## config.mk

```make
export PLATFORM = ihp-sg13g2
export DESIGN_NAME = rrarb_wrr_nto1
export DESIGN_NICKNAME = d
export VERILOG_FILES = /design/src/rtl/rrarb_pkg.sv /design/src/rtl/rrarb_rr_pick.sv /design/src/rtl/rrarb_wrr_nto1.sv
export SDC_FILE = /design/constraint.sdc
export NUM_CORES = 1
export LEC_CHECK = 0
export BUFFER_PORTS_ARGS = -buffer_cell sg13g2_buf_2
export CORE_MARGIN = 20
export CORE_UTILIZATION = 49
export CTS_CLUSTER_SIZE = 7
export DETAILED_ROUTE_END_ITERATION = 6
export PLACE_DENSITY = 0.79
export SLEW_MARGIN = 20
export SYNTH_ARGS = -nofsm -noshare
export SYNTH_HDL_FRONTEND = slang
export SYNTH_SLANG_ARGS = --single-unit
```

## constraint.sdc

```tcl
create_clock -name clk -period 1.3 [get_ports clk]
set_clock_uncertainty 0.05 [all_clocks]
set_input_delay 0 -clock clk [delete_from_list [all_inputs] [get_ports clk]]
set_output_delay 0 -clock clk [all_outputs]
set_load 0.01 [all_outputs]
```

## src/rtl/rrarb_pkg.sv

```systemverilog
// Shared types and helpers for the weighted round-robin arbiter.
package rrarb_pkg;

  typedef enum logic [0:0] {
    IDLE,
    GRANT
  } rrarb_state_e;

  function automatic int unsigned rrarb_clog2(input int unsigned n);
    int unsigned r;
    r = 0;
    for (int unsigned v = n - 1; v != 0; v = v >> 1) begin
      r = r + 1;
    end
    return r;
  endfunction

endpackage

```

## src/rtl/rrarb_rr_pick.sv

```systemverilog
// Combinational rotating-priority picker: lowest requestor above ptr wins, else wraps to lowest.
module rrarb_rr_pick #(
  parameter int unsigned REQ_CNT = 4,
  parameter int unsigned IDX_W   = 2
) (
  input  logic [REQ_CNT-1:0] req,
  input  logic [IDX_W-1:0]   ptr,
  output logic [REQ_CNT-1:0] onehot,
  output logic [IDX_W-1:0]   idx,
  output logic               any
);

  localparam logic [REQ_CNT-1:0] One = REQ_CNT'(1);

  logic [REQ_CNT-1:0] mask_hi;
  logic [REQ_CNT-1:0] hi;
  logic [REQ_CNT-1:0] hi_oh;
  logic [REQ_CNT-1:0] lo_oh;

  always_comb begin
    mask_hi = '0;
    for (int i = 0; i < int'(REQ_CNT); i++) begin
      mask_hi[i] = (i > int'(ptr));
    end
  end

  assign hi    = req & mask_hi;
  assign hi_oh = hi & ~(hi - One);
  assign lo_oh = req & ~(req - One);

  assign any    = |req;
  assign onehot = (|hi) ? hi_oh : lo_oh;

  always_comb begin
    idx = '0;
    for (int i = 0; i < int'(REQ_CNT); i++) begin
      if (onehot[i]) idx = idx | IDX_W'(i);
    end
  end

endmodule

```

## src/rtl/rrarb_wrr_nto1.sv

```systemverilog
// Weighted round-robin N:1 arbiter: registered one-hot grant held for up to weight[i] acks,
// with lock for atomic bursts and zero-bubble handover.
module rrarb_wrr_nto1
  import rrarb_pkg::*;
#(
  parameter int unsigned REQ_CNT = 4,
  parameter int unsigned WGT_W   = 4,
  parameter int unsigned IDX_W   = rrarb_clog2(REQ_CNT)
) (
  input  logic                     clk,
  input  logic                     rst_n,
  input  logic [REQ_CNT-1:0]       req,
  input  logic [REQ_CNT*WGT_W-1:0] weight,
  input  logic                     ack,
  input  logic                     lock,
  output logic [REQ_CNT-1:0]       grant,
  output logic                     grant_vld,
  output logic [IDX_W-1:0]         grant_idx
);

  localparam logic [WGT_W-1:0] CntOne = WGT_W'(1);

  rrarb_state_e       state_q;
  logic [IDX_W-1:0]   ptr_q;
  logic [WGT_W-1:0]   cnt_q;

  logic [REQ_CNT-1:0] pick_oh;
  logic [IDX_W-1:0]   pick_idx;
  logic               pick_any;
  logic [WGT_W-1:0]   wsel;
  logic [WGT_W-1:0]   fresh_cnt;
  logic               rel;

  // ptr_q always holds the current owner, so one picker serves both IDLE and release.
  rrarb_rr_pick #(
    .REQ_CNT (REQ_CNT),
    .IDX_W   (IDX_W)
  ) u_pick (
    .req    (req),
    .ptr    (ptr_q),
    .onehot (pick_oh),
    .idx    (pick_idx),
    .any    (pick_any)
  );

  assign wsel      = weight[int'(pick_idx)*int'(WGT_W) +: WGT_W];
  assign fresh_cnt = (wsel == '0) ? CntOne : wsel;

  assign rel = !lock && ((ack && (cnt_q == CntOne)) || (cnt_q == '0) || !req[grant_idx]);

  always_ff @(posedge clk or negedge rst_n) begin
    if (!rst_n) begin
      state_q   <= IDLE;
      ptr_q     <= IDX_W'(REQ_CNT - 1);
      cnt_q     <= '0;
      grant     <= '0;
      grant_vld <= 1'b0;
      grant_idx <= '0;
    end else begin
      unique case (state_q)
        IDLE: begin
          if (pick_any) begin
            state_q   <= GRANT;
            ptr_q     <= pick_idx;
            cnt_q     <= fresh_cnt;
            grant     <= pick_oh;
            grant_vld <= 1'b1;
            grant_idx <= pick_idx;
          end
        end
        GRANT: begin
          if (rel) begin
            if (pick_any) begin
              ptr_q     <= pick_idx;
              cnt_q     <= fresh_cnt;
              grant     <= pick_oh;
              grant_vld <= 1'b1;
              grant_idx <= pick_idx;
            end else begin
              state_q   <= IDLE;
              cnt_q     <= '0;
              grant     <= '0;
              grant_vld <= 1'b0;
              grant_idx <= '0;
            end
          end else if (ack && (cnt_q != '0)) begin
            cnt_q <= cnt_q - CntOne;
          end
        end
        default: state_q <= IDLE;
      endcase
    end
  end

endmodule
```

## ihp-sg13g2_excerpts/config.mk

```make
# From ihp-sg13g2/config.mk (excerpt)
# The design's config.mk overrides what is set with ?=.
export DONT_USE_CELLS += \
sg13g2_lgcp_1 \
sg13g2_sighold \
sg13g2_slgcp_1 \
sg13g2_dfrbp_2
export CORE_MARGIN ?= 17.5
export PLACE_DENSITY ?= 0.65
export MIN_ROUTING_LAYER    ?= Metal2
export MAX_ROUTING_LAYER    ?= Metal5
```

## ihp-sg13g2_excerpts/tech.lef

```lef
# From ihp-sg13g2/lef/sg13g2_tech.lef (excerpt)
LAYER Metal1
  TYPE ROUTING ;
  DIRECTION HORIZONTAL ;
  PITCH 0.42 ;
  WIDTH 0.16 ;
END Metal1
LAYER Metal2
  TYPE ROUTING ;
  DIRECTION VERTICAL ;
  PITCH 0.48 ;
  WIDTH 0.20 ;
END Metal2
LAYER Metal3
  TYPE ROUTING ;
  DIRECTION HORIZONTAL ;
  PITCH 0.42 ;
  WIDTH 0.20 ;
END Metal3
LAYER Metal4
  TYPE ROUTING ;
  DIRECTION VERTICAL ;
  PITCH 0.48 ;
  WIDTH 0.20 ;
END Metal4
LAYER Metal5
  TYPE ROUTING ;
  DIRECTION HORIZONTAL ;
  PITCH 0.42 ;
  WIDTH 0.20 ;
END Metal5
# From ihp-sg13g2/lef/sg13g2_stdcell.lef (excerpt)
SITE CoreSite
  CLASS CORE ;
  SIZE 0.48 BY 3.78 ;
END CoreSite
```

## ihp-sg13g2_excerpts/setRC.tcl

```tcl
# From ihp-sg13g2/setRC.tcl (excerpt)
# kohm/um and pF/um, for estimates until the routed wires are extracted.
set_layer_rc -layer Metal2 -resistance 2.53519E-03 -capacitance 1.69121E-04
set_layer_rc -layer Metal3 -resistance 1.54329E-03 -capacitance 1.82832E-04
set_layer_rc -layer Metal4 -resistance 6.31424E-04 -capacitance 1.66454E-04
set_layer_rc -layer Metal5 -resistance 6.84051E-04 -capacitance 8.57431E-05
set_wire_rc -signal -resistance 2.07259E-03 -capacitance 1.73072E-04
set_wire_rc -clock -resistance 2.48603E-03 -capacitance 1.44812E-04
```

## ihp-sg13g2_excerpts/cells.lib

```liberty
/* An excerpt, not the whole library; the values are those that the flow read. Cells: for some kinds
   of gate, the type with the most instances after synthesis. Some cells of the worst setup path
   after layout are included. Delay tables are given for some arcs of that path, cut to the rows and
   columns near its slews and loads. Where several tables fit an arc's edges, the slowest sets its
   delay; tables that set no delay on this path are left out. The other tables are samples, cut to
   their first index points. Everything else is left out. */
/* ihp-sg13g2/lib/sg13g2_stdcell_typ_1p20V_25C.lib */
library (sg13g2_stdcell_typ_1p20V_25C) {
  delay_model : table_lookup;
  capacitive_load_unit (1,pf);
  leakage_power_unit : "1pW";
  time_unit : "1ns";
  voltage_unit : "1V";
  input_threshold_pct_fall : 50;
  input_threshold_pct_rise : 50;
  nom_temperature : 25;
  nom_voltage : 1.2;
  output_threshold_pct_fall : 50;
  output_threshold_pct_rise : 50;
  slew_lower_threshold_pct_fall : 20;
  slew_lower_threshold_pct_rise : 20;
  slew_upper_threshold_pct_fall : 80;
  slew_upper_threshold_pct_rise : 80;
  operating_conditions (sg13g2_stdcell_typ_1p20V_25C) {
    process : 1;
    temperature : 25;
    voltage : 1.2;
  }
  lu_table_template (TIMING_DELAY_7x7ds1) {
    variable_1 : input_net_transition;
    variable_2 : total_output_net_capacitance;
  }
  power_lut_template (passive_POWER_7x1ds1) {
    variable_1 : input_transition_time;
  }
  cell (sg13g2_a221oi_1) {
    area : 14.5152;
    pin (Y) {
      direction : "output";
      function : "!((A1*A2)+(B1*B2)+C1)";
      timing () {
        related_pin : "A2";
        timing_sense : negative_unate;
        timing_type : combinational;
        when : "(A1 * B1 * !B2 * !C1)";
        cell_rise (TIMING_DELAY_7x7ds1) {
          index_1 ("0.0186, 0.0966");
          index_2 ("0.001, 0.0234");
          values ( \
            "0.118621, 0.318279", \
            "0.148888, 0.349803" \
          );
        }
      }
    }
    pin (A1) {
      direction : "input";
      capacitance : 0.00296655;
    }
    pin (A2) {
      direction : "input";
      capacitance : 0.00300247;
    }
    pin (B1) {
      direction : "input";
      capacitance : 0.00292453;
    }
    pin (B2) {
      direction : "input";
      capacitance : 0.00302059;
    }
    pin (C1) {
      direction : "input";
      capacitance : 0.0028559;
    }
  }
  cell (sg13g2_buf_4) {
    area : 14.5152;
    pin (X) {
      direction : "output";
      function : "A";
      timing () {
        related_pin : "A";
        timing_sense : positive_unate;
        timing_type : combinational;
        cell_rise (TIMING_DELAY_7x7ds1) {
          index_1 ("0.0966, 0.174");
          index_2 ("0.001, 0.0936");
          values ( \
            "0.112562, 0.189354", \
            "0.142069, 0.221334" \
          );
        }
      }
    }
    pin (A) {
      direction : "input";
      capacitance : 0.00370215;
    }
  }
  cell (sg13g2_dfrbpq_1) {
    area : 48.9888;
    cell_leakage_power : 510.516;
    pin (Q) {
      direction : "output";
      function : "IQ";
    }
    pin (CLK) {
      direction : "input";
      capacitance : 0.00276968;
      internal_power () {
        rise_power (passive_POWER_7x1ds1) {
          index_1 ("0.0186, 0.0966, 0.174");
          values ( \
            "0.0110468, 0.0106605, 0.0106869" \
          );
        }
      }
    }
    pin (D) {
      direction : "input";
      capacitance : 0.00141962;
    }
    pin (RESET_B) {
      direction : "input";
      capacitance : 0.00508666;
    }
    ff (IQ,IQN) {
      clear : "RESET_B'";
      clocked_on : "CLK";
      next_state : "D";
    }
  }
  cell (sg13g2_dfrbpq_2) {
    area : 50.8032;
    pin (Q) {
      direction : "output";
      function : "IQ";
      timing () {
        related_pin : "CLK";
        timing_sense : non_unate;
        timing_type : rising_edge;
        cell_fall (TIMING_DELAY_7x7ds1) {
          index_1 ("0.0186, 0.0966, 0.174");
          index_2 ("0.001, 0.0468");
          values ( \
            "0.166796, 0.229169", \
            "0.204373, 0.266674", \
            "0.229688, 0.291984" \
          );
        }
      }
    }
    pin (CLK) {
      direction : "input";
      capacitance : 0.00277906;
    }
    pin (D) {
      direction : "input";
      capacitance : 0.00142328;
    }
    pin (RESET_B) {
      direction : "input";
      capacitance : 0.00513072;
    }
    ff (IQ,IQN) {
      clear : "RESET_B'";
      clocked_on : "CLK";
      next_state : "D";
    }
  }
  cell (sg13g2_nand2_1) {
    area : 7.2576;
    cell_leakage_power : 81.2456;
    pin (Y) {
      direction : "output";
      function : "!(A*B)";
    }
    pin (A) {
      direction : "input";
      capacitance : 0.00288593;
    }
    pin (B) {
      direction : "input";
      capacitance : 0.00297812;
    }
  }
  cell (sg13g2_nand3_1) {
    area : 9.072;
    pin (Y) {
      direction : "output";
      function : "!(A*B*C)";
      timing () {
        related_pin : "A";
        timing_sense : negative_unate;
        timing_type : combinational;
        cell_rise (TIMING_DELAY_7x7ds1) {
          index_1 ("0.0966, 0.174");
          index_2 ("0.001, 0.0234");
          values ( \
            "0.0492942, 0.132368", \
            "0.0610425, 0.166523" \
          );
        }
      }
    }
    pin (A) {
      direction : "input";
      capacitance : 0.00287977;
    }
    pin (B) {
      direction : "input";
      capacitance : 0.00300949;
    }
    pin (C) {
      direction : "input";
      capacitance : 0.00297917;
    }
  }
  cell (sg13g2_o21ai_1) {
    area : 9.072;
    cell_leakage_power : 126.64;
    pin (Y) {
      direction : "output";
      function : "!((A1+A2)*B1)";
    }
    pin (A1) {
      direction : "input";
      capacitance : 0.00337155;
    }
    pin (A2) {
      direction : "input";
      capacitance : 0.0033406;
    }
    pin (B1) {
      direction : "input";
      capacitance : 0.00320963;
    }
  }
}
```

Use of the excerpt's cells after synthesis
{ "synth_cells_by_type": {"columns": ["cell", "n", "total_area_um2"], "rows": [
  ["o21ai_1", 20, 181.4],
  ["dfrbpq_1", 14, 685.8],
  ["nand2_1", 13, 94.3],
  ["a221oi_1", 4, 58.1],
  ["nand3_1", 4, 36.3],
  ["buf_4", 3, 43.5],
  ["other types (22)", 79, 885.3],
  ["all cells", 137, 1984.8]
]} }

Worst setup path after layout, arc by arc
With extracted wires. A load is pins plus wire; the timer also models wire resistance, so a delay can differ from the table's value at that load.
{ "layout_launch": {"path_type": "reg-to-reg", "launch_clock_arrival_ns": 0.1802} }
{ "layout_arcs": {"columns": ["cell", "pins", "edges", "wire_delay_in_ns", "input_slew_ns", "fanout", "load_pF", "arc_delay_ns"], "rows": [
  ["dfrbpq_2", "CLK to Q", "rise to fall", 0.0000, 0.0858, 4, 0.0198, 0.2245],
  ["and2_1", "A to X", "fall to fall", 0.0003, 0.0430, 2, 0.0086, 0.0859],
  ["a221oi_1", "A2 to Y", "fall to rise", 0.0001, 0.0371, 1, 0.0048, 0.1593],
  ["buf_4", "A to X", "rise to rise", 0.0000, 0.1272, 5, 0.0287, 0.1473],
  ["mux2_1", "S to X", "rise to fall", 0.0005, 0.0478, 2, 0.0108, 0.1798],
  ["a221oi_1", "B1 to Y", "fall to rise", 0.0002, 0.0559, 1, 0.0044, 0.1390],
  ["nand4_1", "D to Y", "rise to fall", 0.0000, 0.1230, 1, 0.0048, 0.1459],
  ["nand3_1", "A to Y", "fall to rise", 0.0000, 0.1000, 1, 0.0017, 0.0524]
]} }
{ "layout_capture": {"arrival_time_ns": 1.3155, "t_required_ns": 1.3089, "setup_slack_ns": -0.0066} }

==> impl_metrics.py <==
metrics = {
    "status": {
        "outcome": "finished with violations",
        "violations": "setup timing",
    },
    "clock_network": {
        "cts-root-buf": "buf_2",
        "clockBufferDepth": 2,
        "cts_buffers": 3,
        "clkTransAtPathRegs_ps": 90,
        "clock_latency_ps": 180,
        "htree_levels": 1,
        "clock-sinks": 14,
        "cts_tree": "built",
    },
    "floorplanning": {
        "die_h_um": 104,
        "row_count": 16,
        "taps": 0,
        "dieArea_um2": 10700,
        "die_w_um": 104,
        "fp.coreArea_um2": 3830,
        "io-pin-count": 31,
        "start_util": 0.518,
    },
    "synthesis": {
        "yosysSeqAreaShare": 0.346,
        "synthDistinctLibCells": 28,
        "synth_compound_area_frac": 0.204,
        "synth_ff_type": "dfrbpq_1",
        "synthTopCellsByCount": "20 x o21ai_1, 14 x dfrbpq_1, 13 x nand2_1",
        "synth_xor_area_frac": 0,
        "synth_area_um2": 1980,
        "yosysTopAreaCellShare": 0.346,
        "synth.avg_cell_area_um2": 14.5,
        "synth_comb_area_leader": "simple AND/OR/NAND/NOR gates",
        "netlist_instances": 137,
        "synth_nets": 161,
        "synth.area.mux_share": 0.0823,
        "synth_area_leaders": "dfrbpq_1 35%, o21ai_1 9.1%, mux2_1 8.2%",
        "synthSimpleGateAreaFrac": 0.253,
        "synth_largest_area_cell": "dfrbpq_1",
        "ys.warnings.count": 1,
        "synth-seq-cells": 14,
        "yosysMostFrequentCell": "o21ai_1",
    },
    "cells_and_area": {
        "drive_gt1_frac": 0.253,
        "ff_latch_area_um2": 691,
        "multi_input_area_um2": 1090,
        "fill_cells": 210,
        "num_antenna_cells": 0,
        "area_delta_synth_final_pct": 20.1,
        "nets": 216,
    },
    "global_routing": {
        "antenna_found_initial": 0,
        "grt_pass1_vias": 1148,
        "grt_first_pass_wirelength_um": 7500,
        "grt_use_total": 0.0642,
        "grt_max_degree": 9,
        "grt-ovfl-total": 0,
    },
    "critical_path": {
        "path_max_fanout": 5,
        "critPathArrivalTime_ps": 1320,
        "cp_cell_sequence": "and2_1, a221oi_1, buf_4, mux2_1, a221oi_1, nand4_1, nand3_1",
        "slowest_delay_ps": 220,
        "crit_required_ps": 1310,
        "crit_path_frequent_cell": "a221oi_1",
        "path_class": "register to register",
        "start_kind": "register",
        "r2r_end": "cnt_q[0]",
        "r2r_setup_slack_ps": -7,
        "critPathLaunch": "ptr_q[0]",
        "endpoint": "cnt_q[0]",
        "ff2ff_path_depth": 7,
        "cpMaxStageDelayCell": "dfrbpq_2",
        "cp-end-kind": "register",
        "r2r-start": "ptr_q[0]",
    },
    "min_path": {
        "hp-class": "input pin to register",
        "hold_depth": 4,
    },
    "timing": {
        "finalSetupViolations": 1,
        "worst_hold_slack_ps": 62.8,
        "hold_violations": 0,
        "rsz0062_at_grt": "yes",
        "finalWorstSetupSlack_ps": -6.62,
        "tightest_slew_ps": 237,
        "finalCritPeriodShare": 1.01,
        "slew_viol_final": 0,
        "drv_fanout": 0,
        "max-slew-margin-rel": 0.906,
        "max_freq_ghz": 0.765,
        "period_minus_slack_ps": 1310,
    },
    "detailed_routing": {
        "vias": 1228,
        "drc": 0,
        "drt_iter0_markers": 120,
        "post_drt_wl_per_cell_um": 25.9,
        "finalWirelength_um": 4920,
        "ant_nets": 0,
        "dr.pass1.iters": 4,
        "vias_per_cell": 6.46,
    },
    "power_and_ir_drop": {
        "power_leakage_nw": 103,
        "total_power_mw": 2.13,
        "vdd_drop_max_mv": 11.7,
        "power.density_nw_per_um2": 893,
    },
    "placement": {
        "gp_routability_congestion": 0.598,
        "io_buffers": 30,
        "dp_hpwl_um": 3780,
    },
    "flow_run": {
        "drv_cap": 0,
    },
}
-- final cells by class --
class | count | area share
clock buffers | 3 | 0.0114
inverters | 8 | 0.0183
multi-input cells | 105 | 0.457
flip-flops and latches | 14 | 0.290
repair buffers | 60 | 0.224
-- logic make-up (layout without fill, tap and decap cells) --
kind of cell,count (synthesis),count (layout)
flip-flops,14,14
AO/OA/AOI/OAI,40,40
AND/OR/NAND/NOR,56,56
multiplexers,9,9
buffers and inverters,18,71
-- where the power goes --
| part | internal, mW | switching, mW |
|---|---|---|
| Sequential | 0.853 | 0.0945 |
| Clock | 0.0467 | 0.0875 |
| Combinational | 0.504 | 0.542 |
-- worst min-delay path by stage --
stage | startpoint | to | slack, ps
CTS | weight[11] | cnt_q[3] | 50
floorplan | rst_n | cnt_q[0] | 50
global placement | req[1] | grant[1] | 180
global route | weight[9] | cnt_q[1] | 50
finish | weight[9] | cnt_q[1] | 60
detailed placement | req[1] | grant[1] | 180
-- registers in the layout, indices dropped and copies added (netlist names) --
name       cells
grant          4
state_q        1
cnt_q          4
grant_idx      2
grant_vld      1
ptr_q          2
-- cell usage in the layout, fill, tap and decap left out, types with 2 or more instances in the layout --
cell type | Yosys | final
and3_1 | 2 | 2
nand3_1 | 4 | 4
nand2b_1 | 5 | 5
buf_4 | 3 | 3
dfrbpq_1 | 14 | 11
nor2b_1 | 7 | 7
nor2_1 | 9 | 9
a22oi_1 | 4 | 4
mux2_1 | 9 | 9
o21ai_1 | 20 | 20
and2_1 | 4 | 3
nor3_1 | 4 | 2
dfrbpq_2 | 0 | 3
a21o_1 | 2 | 2
buf_2 | 2 | 35
a221oi_1 | 4 | 4
nand4_1 | 2 | 2
nor3_2 | 0 | 2
dlygate4sd3_1 | 0 | 2
a21oi_1 | 9 | 9
nand2_1 | 13 | 13
or2_1 | 2 | 2
buf_1 | 1 | 23
inv_1 | 8 | 8
-- per-stage QoR --
stage | instances | setup slack [ps] | cell area, um2 | TNS [ps] | utilization
6_report | 190 | -6.62 | 2380 | -6.62 | 0.622
5_1_grt | 190 | -81.1 | 2380 | -222 | 0.622
4_1_cts | 182 | 20.3 | 2300 | 0 | 0.600
3_5_place_dp | 175 | -23.5 | 2210 | -39.6 | 0.577
3_3_place_gp | 175 | 31.1 | 2210 | 0 | 0.577
2_1_floorplan | 137 | 7.86 | 1980 | 0 | -
-- worst max-delay path: cells and delay by family, from the launching register on --
| family | cells | cell delay [ps] |
|---|---|---|
| simple gates | 3 | 290 |
| mux | 1 | 180 |
| buf+inv | 1 | 150 |
| flops | 1 | 220 |
| compound gates | 2 | 300 |
-- what timing repair did --
action,4_1_cts,5_1_grt
pin swaps,2,9
setup buffers,2,8
gates cloned,0,0
gates resized for setup,4,6
endpoints found under the hold margin,4,0
hold buffers,2,0
endpoints found under the setup margin,7,11
-- layer usage --
layer   wire length (um)  up-vias  track usage
Metal1                 -      598            -
Metal2              2490      550        0.174
Metal3              2000       80       0.0889
Metal4               428        0      0.00687
Metal5                 0        -            0
Power figures use the tool's default switching activity.
